File: config.mk
export PLATFORM = ihp-sg13g2
export DESIGN_NAME = spi_regfile_sync_flat
export DESIGN_NICKNAME = d
export VERILOG_FILES = /design/src/rtl/spi_regfile_sync_if.sv /design/src/rtl/spi_regfile_sync.sv /design/src/flat_wrapper.sv
export SDC_FILE = /design/constraint.sdc
export NUM_CORES = 1
export LEC_CHECK = 0
export BUFFER_PORTS_ARGS = -buffer_cell sg13g2_buf_2
export CAP_MARGIN = 15
export CORE_ASPECT_RATIO = 1.1
export CORE_UTILIZATION = 30
export CTS_CLUSTER_SIZE = 6
export DETAILED_ROUTE_END_ITERATION = 7
export GPL_ROUTABILITY_DRIVEN = 0
export GPL_TIMING_DRIVEN = 0
export RECOVER_POWER = 100
export SETUP_SLACK_MARGIN = 0.5
export SYNTH_ARGS = -nofsm -noshare
export SYNTH_HDL_FRONTEND = slang
export SYNTH_SLANG_ARGS = --single-unit
File: constraint.sdc
create_clock -name clk -period 1.1 [get_ports clk]
set_clock_uncertainty 0.1 [all_clocks]
set_input_delay 0.165 -clock clk [delete_from_list [all_inputs] [get_ports clk]]
set_output_delay 0.165 -clock clk [all_outputs]
set_load 0.03 [all_outputs]
File: src/rtl/spi_regfile_sync_if.sv
// rtl/spi_regfile_sync_if.sv - SPI-side memory bus between the SPI peripheral and the register file
interface spi_regfile_sync_if #(
  parameter int AWIDTH = 3,
  parameter int WIDTH  = 32
);
  logic [AWIDTH-1:0]  spi_addr;
  logic               spi_we;
  logic [WIDTH-1:0]   spi_wdata;
  logic [WIDTH/8-1:0] spi_wmask;
  logic [WIDTH-1:0]   spi_rdata;

  modport master (
    output spi_addr, spi_we, spi_wdata, spi_wmask,
    input  spi_rdata
  );

  modport slave (
    input  spi_addr, spi_we, spi_wdata, spi_wmask,
    output spi_rdata
  );
endinterface

File: src/rtl/spi_regfile_sync.sv
// rtl/spi_regfile_sync.sv - SCK-to-clk synchronised byte-masked register file for the DVS core
// Optional read-only status word at NUM_REGS-1 when RF_STATUS_REG_EN is defined.
module spi_regfile_sync #(
  parameter int AWIDTH      = 3,
  parameter int WIDTH       = 32,
  parameter int NUM_REGS    = 8,
  parameter int SYNC_STAGES = 2
) (
  input  logic                      clk,
  input  logic                      rst_n,
  spi_regfile_sync_if.slave         bus,
  output logic [NUM_REGS*WIDTH-1:0] cfg_regs,
  output logic                      cfg_update,
  output logic [AWIDTH-1:0]         cfg_update_idx,
  output logic                      err_oob,
  input  logic [WIDTH-1:0]          status_in
);

  localparam int                NB         = WIDTH / 8;
  localparam logic [AWIDTH:0]   NUM_REGS_W = (AWIDTH + 1)'(NUM_REGS);
  localparam logic [AWIDTH-1:0] LAST_IDX   = AWIDTH'(NUM_REGS - 1);

  typedef enum logic [1:0] {
    IDLE     = 2'd0,
    COMMIT   = 2'd1,
    WAIT_LOW = 2'd2
  } state_t;

  state_t state, state_next;

  logic [SYNC_STAGES-1:0] we_sync;
  logic                   we_s;
  logic                   we_d;
  logic [AWIDTH-1:0]      addr_sync [SYNC_STAGES];
  logic [AWIDTH-1:0]      addr_s;

  logic [AWIDTH-1:0]      hold_addr;
  logic [WIDTH-1:0]       hold_data;
  logic [NB-1:0]          hold_mask;

  logic [WIDTH-1:0]       regs [NUM_REGS];
  logic [WIDTH-1:0]       rdata_next;

  logic                   capture;
  logic                   commit_wr;
  logic                   commit_pulse;
  logic                   oob_set;
  logic                   hold_in_range;
  logic                   hold_is_status;

  assign we_s   = we_sync[SYNC_STAGES-1];
  assign addr_s = addr_sync[SYNC_STAGES-1];

  // Address is quasi-static during a frame, so a plain per-bit chain suffices.
  always_ff @(posedge clk or negedge rst_n) begin
    if (!rst_n) begin
      we_sync <= '0;
      we_d    <= 1'b0;
      for (int i = 0; i < SYNC_STAGES; i++) addr_sync[i] <= '0;
    end else begin
      we_sync      <= {we_sync[SYNC_STAGES-2:0], bus.spi_we};
      we_d         <= we_s;
      addr_sync[0] <= bus.spi_addr;
      for (int i = 1; i < SYNC_STAGES; i++) addr_sync[i] <= addr_sync[i-1];
    end
  end

  assign hold_in_range = ({1'b0, hold_addr} < NUM_REGS_W);
`ifdef RF_STATUS_REG_EN
  assign hold_is_status = (hold_addr == LAST_IDX);
`else
  assign hold_is_status = 1'b0;
`endif

  always_ff @(posedge clk or negedge rst_n) begin
    if (!rst_n) state <= IDLE;
    else        state <= state_next;
  end

  always_comb begin
    state_next   = state;
    capture      = 1'b0;
    commit_wr    = 1'b0;
    commit_pulse = 1'b0;
    oob_set      = 1'b0;
    case (state)
      IDLE: begin
        if (we_s && !we_d) begin
          capture    = 1'b1;
          state_next = COMMIT;
        end
      end
      COMMIT: begin
        state_next = WAIT_LOW;
        if (hold_in_range) begin
          commit_pulse = 1'b1;
          commit_wr    = !hold_is_status;
        end else begin
          oob_set = 1'b1;
        end
      end
      WAIT_LOW: begin
        if (!we_s) state_next = IDLE;
      end
      default: state_next = IDLE;
    endcase
  end

  always_ff @(posedge clk or negedge rst_n) begin
    if (!rst_n) begin
      hold_addr      <= '0;
      hold_data      <= '0;
      hold_mask      <= '0;
      cfg_update     <= 1'b0;
      cfg_update_idx <= '0;
      err_oob        <= 1'b0;
      for (int i = 0; i < NUM_REGS; i++) regs[i] <= '0;
    end else begin
      if (capture) begin
        hold_addr <= bus.spi_addr;
        hold_data <= bus.spi_wdata;
        hold_mask <= bus.spi_wmask;
      end
      if (commit_wr) begin
        for (int b = 0; b < NB; b++) begin
          if (hold_mask[b]) regs[hold_addr][8*b +: 8] <= hold_data[8*b +: 8];
        end
      end
      cfg_update <= commit_pulse;
      if (commit_pulse) cfg_update_idx <= hold_addr;
      if (oob_set)      err_oob        <= 1'b1;
    end
  end

  always_comb begin
    rdata_next = '0;
    if ({1'b0, addr_s} < NUM_REGS_W) begin
      rdata_next = regs[addr_s];
`ifdef RF_STATUS_REG_EN
      if (addr_s == LAST_IDX) rdata_next = status_in;
`endif
    end
  end

  always_ff @(posedge clk or negedge rst_n) begin
    if (!rst_n) bus.spi_rdata <= '0;
    else        bus.spi_rdata <= rdata_next;
  end

  for (genvar i = 0; i < NUM_REGS; i++) begin : g_cfg
`ifdef RF_STATUS_REG_EN
    if (i == NUM_REGS - 1) begin : g_status
      assign cfg_regs[i*WIDTH +: WIDTH] = status_in;
    end else begin : g_rw
      assign cfg_regs[i*WIDTH +: WIDTH] = regs[i];
    end
`else
    assign cfg_regs[i*WIDTH +: WIDTH] = regs[i];
`endif
  end

`ifndef RF_STATUS_REG_EN
  logic unused_status;
  assign unused_status = ^status_in;
`endif

endmodule

File: src/flat_wrapper.sv
// flat-port wrapper written by rule: the top's interface ports become plain ports
module spi_regfile_sync_flat 
#(
  parameter int AWIDTH      = 3,
  parameter int WIDTH       = 32,
  parameter int NUM_REGS    = 8,
  parameter int SYNC_STAGES = 2
)
  (clk, rst_n, cfg_regs, cfg_update, cfg_update_idx, err_oob, status_in, bus_spi_addr, bus_spi_we, bus_spi_wdata, bus_spi_wmask, bus_spi_rdata);
  spi_regfile_sync_if #(.AWIDTH(AWIDTH), .WIDTH(WIDTH)) bus_i ();
  input  logic clk;
  input  logic rst_n;
  output logic [NUM_REGS*WIDTH-1:0] cfg_regs;
  output logic cfg_update;
  output logic [AWIDTH-1:0] cfg_update_idx;
  output logic err_oob;
  input  logic [WIDTH-1:0] status_in;
  input wire logic [$bits(bus_i.spi_addr)-1:0] bus_spi_addr;
  input wire logic [$bits(bus_i.spi_we)-1:0] bus_spi_we;
  input wire logic [$bits(bus_i.spi_wdata)-1:0] bus_spi_wdata;
  input wire logic [$bits(bus_i.spi_wmask)-1:0] bus_spi_wmask;
  output wire logic [$bits(bus_i.spi_rdata)-1:0] bus_spi_rdata;
  assign bus_i.spi_addr = bus_spi_addr;
  assign bus_i.spi_we = bus_spi_we;
  assign bus_i.spi_wdata = bus_spi_wdata;
  assign bus_i.spi_wmask = bus_spi_wmask;
  assign bus_spi_rdata = bus_i.spi_rdata;
  spi_regfile_sync #(.AWIDTH(AWIDTH), .WIDTH(WIDTH), .NUM_REGS(NUM_REGS), .SYNC_STAGES(SYNC_STAGES)) u_core (.clk(clk), .rst_n(rst_n), .bus(bus_i), .cfg_regs(cfg_regs), .cfg_update(cfg_update), .cfg_update_idx(cfg_update_idx), .err_oob(err_oob), .status_in(status_in));
endmodule
==> Word-level counts from Yosys, hierarchy flattened <==
Cells that the tools add are included.
{ "classes": {"n_lt_le_gt_ge": 3, "n_mul": 0, "div": 0, "bitwise": 2, "n_addsub": 0, "shift": 0, "muxes": 28, "n_eq_ne": 4, "n_reduce_logical": 5} }
{ "op_table": {"columns": ["op", "count"], "rows": [
  ["$mux W256", 7],
  ["$bwmux W256", 4],
  ["$demux W32 S3", 4],
  ["$bmux W32 S3", 1],
  ["$mux W32", 3],
  ["$mux W24", 1],
  ["$mux W16", 1],
  ["$ge A4 B4 Y1 const B", 2],
  ["$mux W8", 1],
  ["$not A3 Y4", 2],
  ["$pmux W2 S3", 1],
  ["$lt A4 B1 Y1 const B", 1],
  ["$mux W2", 2],
  ["$mux W1", 3],
  ["$eq A2 B1 Y1 const B", 1],
  ["$eq A2 B2 Y1 const B", 1],
  ["$logic_and A1 B1 Y1", 2],
  ["$logic_not A2 Y1", 1],
  ["$ne A2 B1 Y1 const B", 1],
  ["$ne A2 B2 Y1 const B", 1],
  ["$reduce_and A2 Y1", 1],
  ["$logic_not A1 Y1", 1]
]} }
{ "totals": {"inputBits": 74, "regBits": 342, "ramBits": 0, "memories": 0, "latch_bits": 0, "romBits": 0} }

==> Longest topological paths before layout <==
Gate-level depths: netlist of the first run.
{ "logic_depth": {"word_depth": 16, "depth_mapped": 7, "ltp_nobuf": 4} }

==> Worst setup path before layout of the first run <==
No wires, ideal clock.
{ "synth_timing": {"path_kind": "register -> register", "start": "register u_core.hold_addr[0]", "end": "register u_core.regs, in the netlist u_core.cfg_regs[120]", "n_path_buf": 4, "path_slack_ns": -0.010, "arrival_ns": 0.888, "path_stages_with_launch": 8, "required_time_ns": 0.877, "synth_period_minus_slack_ns": 1.110, "setup_ns": 0.123, "cell_sequence": "dfrbpq_1 -> buf_8 -> nand3b_1 -> buf_4 -> buf_16 -> nor3_2 -> buf_8 -> mux2_1"} }
{ "synth_via": {"elab_chain_len": 13} }
{ "synth_rtl": {"columns": ["element", "line_no", "text"], "rows": [
  ["start, declared", "spi_regfile_sync.sv:37", "logic [AWIDTH-1:0] hold_addr;"],
  ["start signal, assigned", "spi_regfile_sync.sv:120", "hold_addr <= bus.spi_addr;"],
  ["$not A3 Y4 (implied by the code) (*)", "spi_regfile_sync.sv:126", "if (hold_mask[b]) regs[hold_addr][8*b +: 8] <= hold_data[8*b +: 8];"],
  ["$demux W32 S3", "spi_regfile_sync.sv:126", null],
  ["$bwmux W256", "spi_regfile_sync.sv:126", null],
  ["$mux W256", "spi_regfile_sync.sv:126", null],
  ["$mux W256", "spi_regfile_sync.sv:124", "if (commit_wr) begin"],
  ["$bwmux W256", "spi_regfile_sync.sv:126", null],
  ["$mux W256", "spi_regfile_sync.sv:126", null],
  ["$mux W256", "spi_regfile_sync.sv:124", null],
  ["$bwmux W256", "spi_regfile_sync.sv:126", null],
  ["$mux W256", "spi_regfile_sync.sv:126", null],
  ["$mux W256", "spi_regfile_sync.sv:124", null],
  ["$bwmux W256", "spi_regfile_sync.sv:126", null],
  ["$mux W256 (*)", "spi_regfile_sync.sv:126", null],
  ["end signal, assigned by index", "spi_regfile_sync.sv:126", null],
  ["end, declared", "spi_regfile_sync.sv:41", "logic [WIDTH-1:0] regs [NUM_REGS];"]
]} }
Mark *: on every way between the ends. The rest lies on a longest branch, timed or not. The select of a mux whose other input is x is not followed.
A chain may end at the register's enable or synchronous reset.

==> Worst setup path after layout of the first run <==
{ "layout_timing": {"start": "register u_core.state[0]", "end": "register u_core.state[1]"} }
{ "layout_via": {"elab_chain_len": 3} }
{ "layout_rtl": {"columns": ["element", "line_no", "text"], "rows": [
  ["start, declared", "spi_regfile_sync.sv:29", "state_t state, state_next;"],
  ["start signal, assigned", "spi_regfile_sync.sv:77", "else state <= state_next;"],
  ["$eq A2 B2 Y1 or $logic_not A2 Y1 (tied branches)", "spi_regfile_sync.sv:86", "case (state)"],
  ["$ne A2 B2 Y1 (no line) or $ne A2 B1 Y1 (tied branches)", null, null],
  ["$reduce_and A2 Y1 (no line)", null, null]
]} }
Several ways; a longest one is shown, not always the timed one.

==> metrics.txt, run 1 <==
outcome=finished with violations; largest net degree at the start of global routing=17; pwr/cell area=1490 mW/mm^2; critical path fanouts, max=2; cts bufs inserted=74; worst skew pair latency=0.32 ns; chip width=321 um; PnR worst setup slack=-0.268 ns; post-synthesis cell count=890; register area share after synthesis=62.2%; clock sink total=342; Max Slew Vio Count=0; slew at the pin closest to its max-slew limit=0.286 ns; Worst path slowest cell=dfrbpq_2; worst IR drop on VDD=0.0118 V; IO Port Bufs=333; max-fanout violation count=1; WL per Instance=48.7 um; GRT overflow=0; family with the most delay on the worst path=buffers and inverters; commonest non-fill, non-tap cell in the layout=buf_1; syn nets=964; DR vias/cell=6.24; Yosys top cell by area=dfrbpq_1; RSZ-0062 raised after global routing=true; antenna violations before repair=0; Final setup violation count=437; Initial Utilization=30.5%; WP data arrival=1.45 ns; Max Cap Viol=0; Cell Area, Synth=0.0269 mm^2; warning count from the yosys run=1; drt pass-1 iters=4; Tap Cells=0; commonest non-fill, non-tap cells in the layout=445 x buf_1, 327 x mux2_1, 307 x dfrbpq_1; failing checks=hold timing, fanout limit, setup timing; Tmin final=1.37 ns; CP bufs+invs=12; hold buffers post-CTS=39; register bit total from synthesis=342; worst path cell trace=nand2b_1 > buf_1 > buf_1 > buf_1 > buf_1 > buf_1 > buf_1 > buf_1 > buf_1 > buf_1 > buf_1 > buf_1 > buf_1 > o21ai_1; DR top layer=Metal4; placement-stage cell area=0.0314 mm^2; Leak=3430 nW; CTS tree=built; Critical Path Sink Type=flop; Iter 0 DRT Violations=580; Metal4 wire len=1470 um; top cell type's share of synthesized area=62.2%; first-pass GRT wire length=108000 um; Post-DRT Antenna Nets=0; Setup CP Type=reg2reg; Crit path required time=1.18 ns; maximum root-to-sink buffer count=3; core area=0.0884 mm^2; Fmax=731 MHz; CTS Root Cell=buf_16; row cnt=82; Die ar.=0.112 mm^2; H-tree levels=4; Distinct cells, synth=25; die height=349 um; number of remaining DRC errors=0; Critical Path Source Type=flop; largest cells by area after synthesis=dfrbpq_1 62%, mux2_1 22%, mux4_1 9.1%, buf_4 1.3%, buf_1 1.2%; share of post-route cells with drive strength above 1=27.0%; number of global-route vias before repair=11000; final WL=80800 um; Boundary Pins=367; Syn Area/Cell=30.3 um^2; CTS clk-pin slew, worst paths=0.02 ns; Nets=1726; Metal3 wire length=37600 um; Area Overhead vs Synth=51.9%; DPL Wire Length=56400 um; hold_ws=-0.0226 ns; GRT Overall Usage=9.03%; endpoints failing hold=1; Largest stage delay, worst path=0.18 ns; most frequent CP cell=buf_1; ANT cells=0; final critical-path share of the clock period=124%; via count=10400; hold crit path type=in2reg; wl on Metal2=41700 um; Post-synth top flop=dfrbpq_1; design area=0.0409 mm^2; Slew HR=88.6%
[power by group]
group          switching (mW)  internal, mW
sequential               2.75          24.5
combinational            9.38          9.31
clock                    4.49          10.7
[sequential cells by signal, indices dropped and copies added (netlist names)]
name	flops
u_core.hold_mask	4
u_core.cfg_regs	256
u_core.hold_data	32
u_core.state	2
u_core.hold_addr	3
u_core.cfg_update	1
u_core.addr_sync	3
u_core.bus.spi_rdata	32
u_core.cfg_update_idx	3
u_core.addr_s	3
u_core.we_d	1
u_core.we_sync	2
[final timing paths]
path	startpoint	to	slack (ns)	depth (start not counted)
hold reg to reg	u_core.addr_sync[5]	u_core.addr_s[2]	0.09	0
setup reg to reg	u_core.state[0]	u_core.state[1]	-0.27	14
hold / removal	bus_spi_wdata[0]	u_core.hold_data[0]	-0.02	2
setup / recovery	u_core.state[0]	u_core.state[1]	-0.27	14
min in group asynchronous	rst_n	u_core.addr_s[2]	0.33	3
max in group asynchronous	rst_n	u_core.cfg_regs[76]	-0.15	6
[cells in the mapped netlist, types with 7 or more instances]
| master | instances |
|---|---|
| nand2b_1 | 7 |
| dfrbpq_1 | 342 |
| inv_1 | 8 |
| buf_4 | 24 |
| nor3_2 | 9 |
| nor3_1 | 12 |
| buf_1 | 44 |
| buf_2 | 14 |
| mux4_1 | 64 |
| buf_8 | 13 |
| mux2_1 | 327 |
[stage by stage]
stage | std cells | power [mW] | setup TNS [ns] | setup WS, ns | utilization [%]
after CTS | 1564 | 59.9 | -40.89 | -0.244 | 45.1
after detailed placement | 1342 | 42.3 | -252.17 | -1.30 | 35.5
after floorplan | 890 | 35.7 | -0.156 | -0.00974 | -
after global routing | 1659 | 63.2 | -80.52 | -0.331 | 46.3
after global placement | 1223 | 42.0 | -1209.95 | -3.69 | 34.5
final | 1659 | 61.1 | -56.27 | -0.268 | 46.3
[metal layers]
| layer | track usage [%] | up-vias |
|---|---|---|
| Metal5 | 0 | - |
| Metal4 | 0.216 | 0 |
| Metal3 | 15.4 | 133 |
| Metal2 | 21.0 | 5054 |
| Metal1 | - | 5169 |
[cell type report]
type                    count  area (um^2)
tie cells                   1         7.26
plain buffers              96         1880
flip-flops and latches    342        16800
inverters                   9         67.1
clock buffers              83         3690
repair buffers            686         9370
multi-input cells         442         9090
fillers                  4754        47500
[timing repair]
item	CTS	global route
endpoints found under the hold margin	43	1
setup endpoints to repair	967	723
pin swaps	17	9
gates cloned	0	0
resized for setup	449	275
setup buffers	100	95
[cell families after synthesis]
logic type	Yosys count	share of synthesized area, %
compound gates	4	0.135
flops	342	62.2
buf+inv	105	4.45
other cells	1	0.0269
simple gates	47	2.11
mux	391	31.1
Power figures use the tool's default switching activity.
==> run 2, diff against run 1 <==
==> constraint.sdc (replaced) <==
create_clock -name clk -period 1.1 [get_ports clk]
set_clock_uncertainty 0.1 [all_clocks]
set_input_delay 0.055 -clock clk [delete_from_list [all_inputs] [get_ports clk]]
set_output_delay 0.055 -clock clk [all_outputs]
set_load 0.03 [all_outputs]
==> metrics.txt, run 2 (synthesized netlist as in run 1, its figures left out) <==
commonest non-fill, non-tap cells in the layout=421 x buf_1, 333 x dfrbpq_1, 327 x mux2_1 (was 445 x buf_1, 327 x mux2_1, 307 x dfrbpq_1); Nets=1656 (was 1726); maximum root-to-sink buffer count=3 (unchanged); via count=10000 (was 10400); number of global-route vias before repair=10800 (was 11000); CTS clk-pin slew, worst paths=0.02 ns (about the same); Initial Utilization=30.5% (unchanged); Tap Cells=0 (unchanged); CP Launch Point=u_core.hold_addr[0] (was u_core.state[0]); core area=0.0884 mm^2 (unchanged); Final setup violation count=305 (was 437); DPL Wire Length=56400 um (unchanged); Combinational Power Share=28.2% (was 30.6%); Worst path slowest cell=dfrbpq_2 (unchanged); FILL cells=4870 (was 4754); hold crit path type=reg2reg (was in2reg); number of remaining DRC errors=0 (unchanged); drt pass-1 iters=4 (unchanged); Area Overhead vs Synth=46.2% (was 51.9%); RSZ-0062 raised after global routing=true (unchanged); row cnt=82 (unchanged); Post-DRT Antenna Nets=0 (unchanged); total net switching power=16.1 mW (was 16.6 mW); ANT cells=0 (unchanged); Die ar.=0.112 mm^2 (unchanged); WP data arrival=1.48 ns (was 1.45 ns); first-pass GRT wire length=106000 um (was 108000 um); endpoints failing hold=0 (was 1); cts bufs inserted=74 (unchanged); Boundary Pins=367 (unchanged); H-tree levels=4 (unchanged); antenna violations before repair=0 (unchanged); GRT overflow=0 (unchanged); DR vias/cell=6.30 (was 6.24); internal power=42.9 mW (was 44.5 mW); PnR worst setup slack=-0.284 ns (was -0.268 ns); Max Slew Vio Count=0 (unchanged); commonest non-fill, non-tap cell in the layout=buf_1 (unchanged); largest net degree at the start of global routing=17 (unchanged); share of post-route cells with drive strength above 1=23.7% (was 27.0%); max-fanout violation count=1 (unchanged); final WL=78200 um (was 80800 um); max reg flops=256 (unchanged); pwr/cell area=1500 mW/mm^2 (was 1490 mW/mm^2); Tmin final=1.38 ns (was 1.37 ns); Setup CP Type=reg2reg (unchanged); worst path cell trace=buf_8 > buf_16 > nand3b_1 > buf_8 > buf_16 > buf_16 > buf_1 > nor3_2 > buf_8 > mux2_1 (was nand2b_1 > buf_1 > buf_1 > buf_1 > buf_1 > buf_1 > buf_1 > buf_1 > buf_1 > buf_1 > buf_1 > buf_1 > buf_1 > o21ai_1); die height=349 um (unchanged); failing checks=fanout limit, setup timing (was hold timing, fanout limit, setup timing); IO Port Bufs=333 (unchanged); Iter 0 DRT Violations=446 (was 580); Crit path required time=1.19 ns (was 1.18 ns); Fmax=723 MHz (was 731 MHz); Largest stage delay, worst path=0.18 ns (about the same); Max Cap Viol=0 (unchanged); CTS Root Cell=buf_16 (unchanged); Seq pwr share=46.0% (was 44.6%); slew at the pin closest to its max-slew limit=0.270 ns (was 0.286 ns); critical path fanouts, max=8 (was 2); Critical Path Sink Type=flop (unchanged); worst skew pair latency=0.32 ns (about the same); Fin Setup TNS=-55.16 ns (was -56.27 ns); clock sink total=342 (unchanged); chip width=321 um (unchanged); Slew HR=89.2% (was 88.6%); sw frac=27.3% (was 27.2%); outcome=finished with violations (unchanged); CTS tree=built (unchanged); Critical Path Source Type=flop (unchanged); Leak=3490 nW (was 3430 nW); worst IR drop on VDD=0.0125 V (was 0.0118 V); hold_sp=u_core.addr_sync[5] (was bus_spi_wdata[0]); clock power share=25.7% (was 24.8%); total power=59.0 mW (was 61.1 mW); FF-to-FF Start=u_core.hold_addr[0] (was u_core.state[0]); GRT Overall Usage=8.90% (was 9.03%); final critical-path share of the clock period=126% (was 124%); final core utilization=44.5% (was 46.3%); WL per Instance=49.2 um (was 48.7 um)
run 2: cell types whose count changed in the layout (fill, tap and decap cells not counted):
cell / previous run / this run
buf_4: 15 / 22
dfrbpq_2: 35 / 9
buf_16: 142 / 136
buf_8: 164 / 113
dlygate4sd3_1: 39 / 40
buf_2: 59 / 63
dlygate4sd2_1: 1 / 0
buf_1: 445 / 421
dfrbpq_1: 307 / 333
run 2: per-stage QoR:
step | area (um^2) | worst slack [ns] | hold WS [ns] | std cells
2_1_floorplan | 27500 | -0.00974 | -0.0128 | 890
3_3_place_gp | 30500 | -3.58 | 0.0577 | 1223
3_5_place_dp | 31400 | -1.30 | 0.0600 | 1342
4_1_cts | 38600 | -0.242 | 0.0284 | 1523
5_1_grt | 39400 | -0.351 | 0.0758 | 1589
6_report | 39400 | -0.284 | 0.0864 | 1589
run 2: worst paths after layout:
path,endpoint,slack [ns],depth (start not counted)
hold reg to reg,u_core.addr_s[2],0.09,0
setup / recovery,u_core.cfg_regs[241],-0.28,10
min in group asynchronous,u_core.hold_data[23],0.35,3
setup reg to reg,u_core.cfg_regs[241],-0.28,10
hold / removal,u_core.addr_s[2],0.09,0
max in group asynchronous,u_core.bus.spi_rdata[11],-0.09,6
run 2: final cells by class:
cell class | count | area [um^2] | area share (%)
Timing Repair Buffer | 616 | 7840 | 19.9
Multi-Input combinational cell | 442 | 9090 | 23.1
Inverter | 9 | 67.1 | 0.171
Clock buffer | 83 | 3690 | 9.37
Buffer | 96 | 1900 | 4.83
Tie cell | 1 | 7.26 | 0.0184
Sequential cell | 342 | 16800 | 42.6
run 2: timing repair:
item | 4_1_cts | 5_1_grt
endpoints found under the hold margin | 43 | 0
setup endpoints to repair | 947 | 777
resized for setup | 291 | 182
hold buffers | 40 | 0
pin swaps | 18 | 15
setup buffers | 58 | 66
run 2: power by group through the flow:
stage / clock (mW) / sequential [mW] / combinational, mW
floorplan: 0 / 30.8 / 4.92
global placement: 0 / 27.3 / 14.7
detailed placement: 0 / 27.2 / 15.1
CTS: 15.3 / 27.1 / 15.9
global route: 15.8 / 27.6 / 17.6
finish: 15.2 / 27.2 / 16.7
run 2: worst max-delay path: cells and delay by family, from the launching register on:
kind	cells	cell delay [ns]
buffers and inverters	7	0.59
AND/OR/NAND/NOR	2	0.21
flip-flops	1	0.18
multiplexers	1	0.17
run 2: metal layers:
metal / global-route usage, % / part of all wire, % / wire (um) / vias to the layer above
Metal1: - / - / - / 5017
Metal2: 20.5 / 51 / 40000 / 4907
Metal3: 15.4 / 47 / 37000 / 77
Metal4: 0.133 / 1.5 / 1190 / 2
Metal5: 0 / 0.013 / 10 / -
==> run 3, diff against run 2 <==
--- a/config.mk
+++ b/config.mk
@@ -8,11 +8,13 @@
 export BUFFER_PORTS_ARGS = -buffer_cell sg13g2_buf_2
 export CAP_MARGIN = 15
 export CORE_ASPECT_RATIO = 1.1
-export CORE_UTILIZATION = 30
+export CORE_UTILIZATION = 50
+export CTS_BUF_LIST = sg13g2_buf_8
 export CTS_CLUSTER_SIZE = 6
 export DETAILED_ROUTE_END_ITERATION = 7
 export GPL_ROUTABILITY_DRIVEN = 0
 export GPL_TIMING_DRIVEN = 0
+export PLACE_DENSITY = 0.8
 export RECOVER_POWER = 100
 export SETUP_SLACK_MARGIN = 0.5
 export SYNTH_ARGS = -nofsm -noshare
==> metrics.txt, run 3 (synthesized netlist as in run 1, its figures left out) <==
outcome=finished with violations (unchanged); failing checks=fanout limit, setup timing (unchanged); CP Launch Point=u_core.state[0] (was u_core.hold_addr[0]); Area Overhead vs Synth=49.1% (was 46.2%); hold crit path type=reg2reg (unchanged); chip width=256 um (was 321 um); max reg flops=256 (unchanged); antenna violations before repair=0 (unchanged); GRT overflow=0 (unchanged); CTS Root Cell=buf_8 (was buf_16); Slew HR=88.3% (was 89.2%); first-pass GRT wire length=98200 um (was 106000 um); hold buffers post-CTS=40 (unchanged); share of post-route cells with drive strength above 1=27.3% (was 23.7%); commonest non-fill, non-tap cell in the layout=buf_1 (unchanged); PnR worst setup slack=-0.337 ns (was -0.284 ns); core area=0.0534 mm^2 (was 0.0884 mm^2); r2r worst-path depth=10 (unchanged); Fmax=696 MHz (was 723 MHz); final WL=78200 um (about the same); via count=11200 (was 10000); placement-stage cell area=0.0314 mm^2 (about the same); Max Cap Viol=0 (unchanged); design area=0.0402 mm^2 (was 0.0394 mm^2); Metal3 wire length=32100 um (was 37000 um); Nets=1776 (was 1656); pwr/cell area=1430 mW/mm^2 (was 1500 mW/mm^2); FF-to-FF Start=u_core.state[0] (was u_core.hold_addr[0]); Final setup violation count=351 (was 305); max-fanout violation count=1 (unchanged); final critical-path share of the clock period=131% (was 126%); r2r endpoint=u_core.cfg_regs[11] (was u_core.cfg_regs[241]); die height=278 um (was 349 um); cts bufs inserted=74 (unchanged); Crit path required time=1.21 ns (was 1.19 ns); Metal4 wire len=2620 um (was 1190 um); Post-DRT Antenna Nets=0 (unchanged); row cnt=64 (was 82); number of global-route vias before repair=10900 (was 10800); Fin Setup TNS=-69.91 ns (was -55.16 ns); drt pass-1 iters=5 (was 4); largest net degree at the start of global routing=17 (unchanged); Tmin final=1.44 ns (was 1.38 ns); clock sink total=342 (unchanged); maximum root-to-sink buffer count=3 (unchanged); RSZ-0062 raised after global routing=true (unchanged); endpoints failing hold=0 (unchanged); Setup CP Type=reg2reg (unchanged); H-tree levels=4 (unchanged); Boundary Pins=367 (unchanged); WL per Instance=45.7 um (was 49.2 um); wl on Metal2=43400 um (was 40000 um); IO Port Bufs=333 (unchanged); total power=57.4 mW (was 59.0 mW); CTS tree=built (unchanged); ANT cells=0 (unchanged); commonest non-fill, non-tap cells in the layout=443 x buf_1, 339 x dfrbpq_1, 327 x mux2_1 (was 421 x buf_1, 333 x dfrbpq_1, 327 x mux2_1); critical path capture point=u_core.cfg_regs[11] (was u_core.cfg_regs[241]); CTS clk-pin slew, worst paths=0.03 ns (was 0.02 ns); WP data arrival=1.55 ns (was 1.48 ns); Tap Cells=0 (unchanged); slew at the pin closest to its max-slew limit=0.293 ns (was 0.270 ns); DP Worst Slack=-1.16 ns (was -1.30 ns); R2R Setup Slk=-0.34 ns (was -0.28 ns); Initial Utilization=50.4% (was 30.5%); Leak=1310 nW (was 3490 nW); Critical Path Sink Type=flop (unchanged); worst IR drop on VDD=0.0191 V (was 0.0125 V); Iter 0 DRT Violations=752 (was 446); DPL Wire Length=48300 um (was 56400 um); FILL cells=1916 (was 4870); Max Slew Vio Count=0 (unchanged); DR vias/cell=6.57 (was 6.30); Critical Path Source Type=flop (unchanged); Hold Path Depth=0 (unchanged); critical path fanouts, max=8 (unchanged); worst skew pair latency=0.34 ns (was 0.32 ns); GRT Overall Usage=12.6% (was 8.90%); number of remaining DRC errors=0 (unchanged); Die ar.=0.0714 mm^2 (was 0.112 mm^2)
## run 3: cell count changes in the layout (fill, tap and decap cells not counted)
cell and change:
dfrbpq_1 +6, buf_1 +22, buf_2 -8, buf_16 -84
buf_8 +196, inv_1 +2, dfrbpq_2 -6, buf_4 -8
## run 3: worst max-delay path, stage by stage, from the launching register on
cell      delay (ns)
dfrbpq_1        0.18
buf_1           0.07
buf_2           0.08
nand2b_1        0.06
buf_2           0.12
buf_8           0.09
buf_8           0.07
buf_8           0.07
or4_1           0.22
buf_8           0.12
mux2_1          0.14
## run 3: worst min-delay path by stage
| stage | startpoint | endpoint | slack (ns) |
|---|---|---|---|
| after floorplan | bus_spi_addr[0] | u_core.addr_sync[3] | -0.01 |
| after global placement | bus_spi_we | u_core.we_sync[0] | 0.06 |
| after detailed placement | bus_spi_we | u_core.we_sync[0] | 0.06 |
| after CTS | rst_n | u_core.cfg_regs[69] | 0.01 |
| after global routing | u_core.addr_sync[5] | u_core.addr_s[2] | 0.09 |
| final | u_core.addr_sync[5] | u_core.addr_s[2] | 0.09 |
## run 3: layout make-up
cell class / instances / area, um^2 / share of cell area [%]
buffer: 96 / 1870 / 4.66
multi-input combinational: 442 / 9090 / 22.6
clock buffer: 81 / 1910 / 4.76
clock inverter: 2 / 10.9 / 0.0271
sequential: 342 / 16800 / 41.7
tie: 1 / 7.26 / 0.0181
inverter: 9 / 67.1 / 0.167
timing repair buffer: 736 / 10400 / 26.0
## run 3: metrics by stage
stage                     hold WS, ns  utilization (%)  cells
after floorplan               -0.0128                -    890
after global placement         0.0584             57.1   1223
after detailed placement       0.0588             58.8   1343
after CTS                      0.0140             69.5   1553
after global routing           0.0870             75.2   1709
final                          0.0896             75.2   1709
## run 3: report_power, final
group          switching [mW]  internal, mW  total [mW]
logic                    9.83          11.1        21.0
clock network            3.61          5.40        9.01
registers                3.05          24.4        27.4
total                    16.5          40.9        57.4
## run 3: per-layer routing
layer   up-vias  part of all wire (%)  track usage [%]
Metal1     5234                     -                -
Metal2     5680                    56             31.6
Metal5        -                0.0013                0
Metal3      312                    41             19.6
Metal4        2                   3.3            0.467
## run 3: repair_timing
action                     4_1_cts  5_1_grt
setup buffers                   87      156
hold endpoints to repair        43        4
gates resized for setup        330      444
pin swaps                       20       15
setup endpoints to repair      938      691
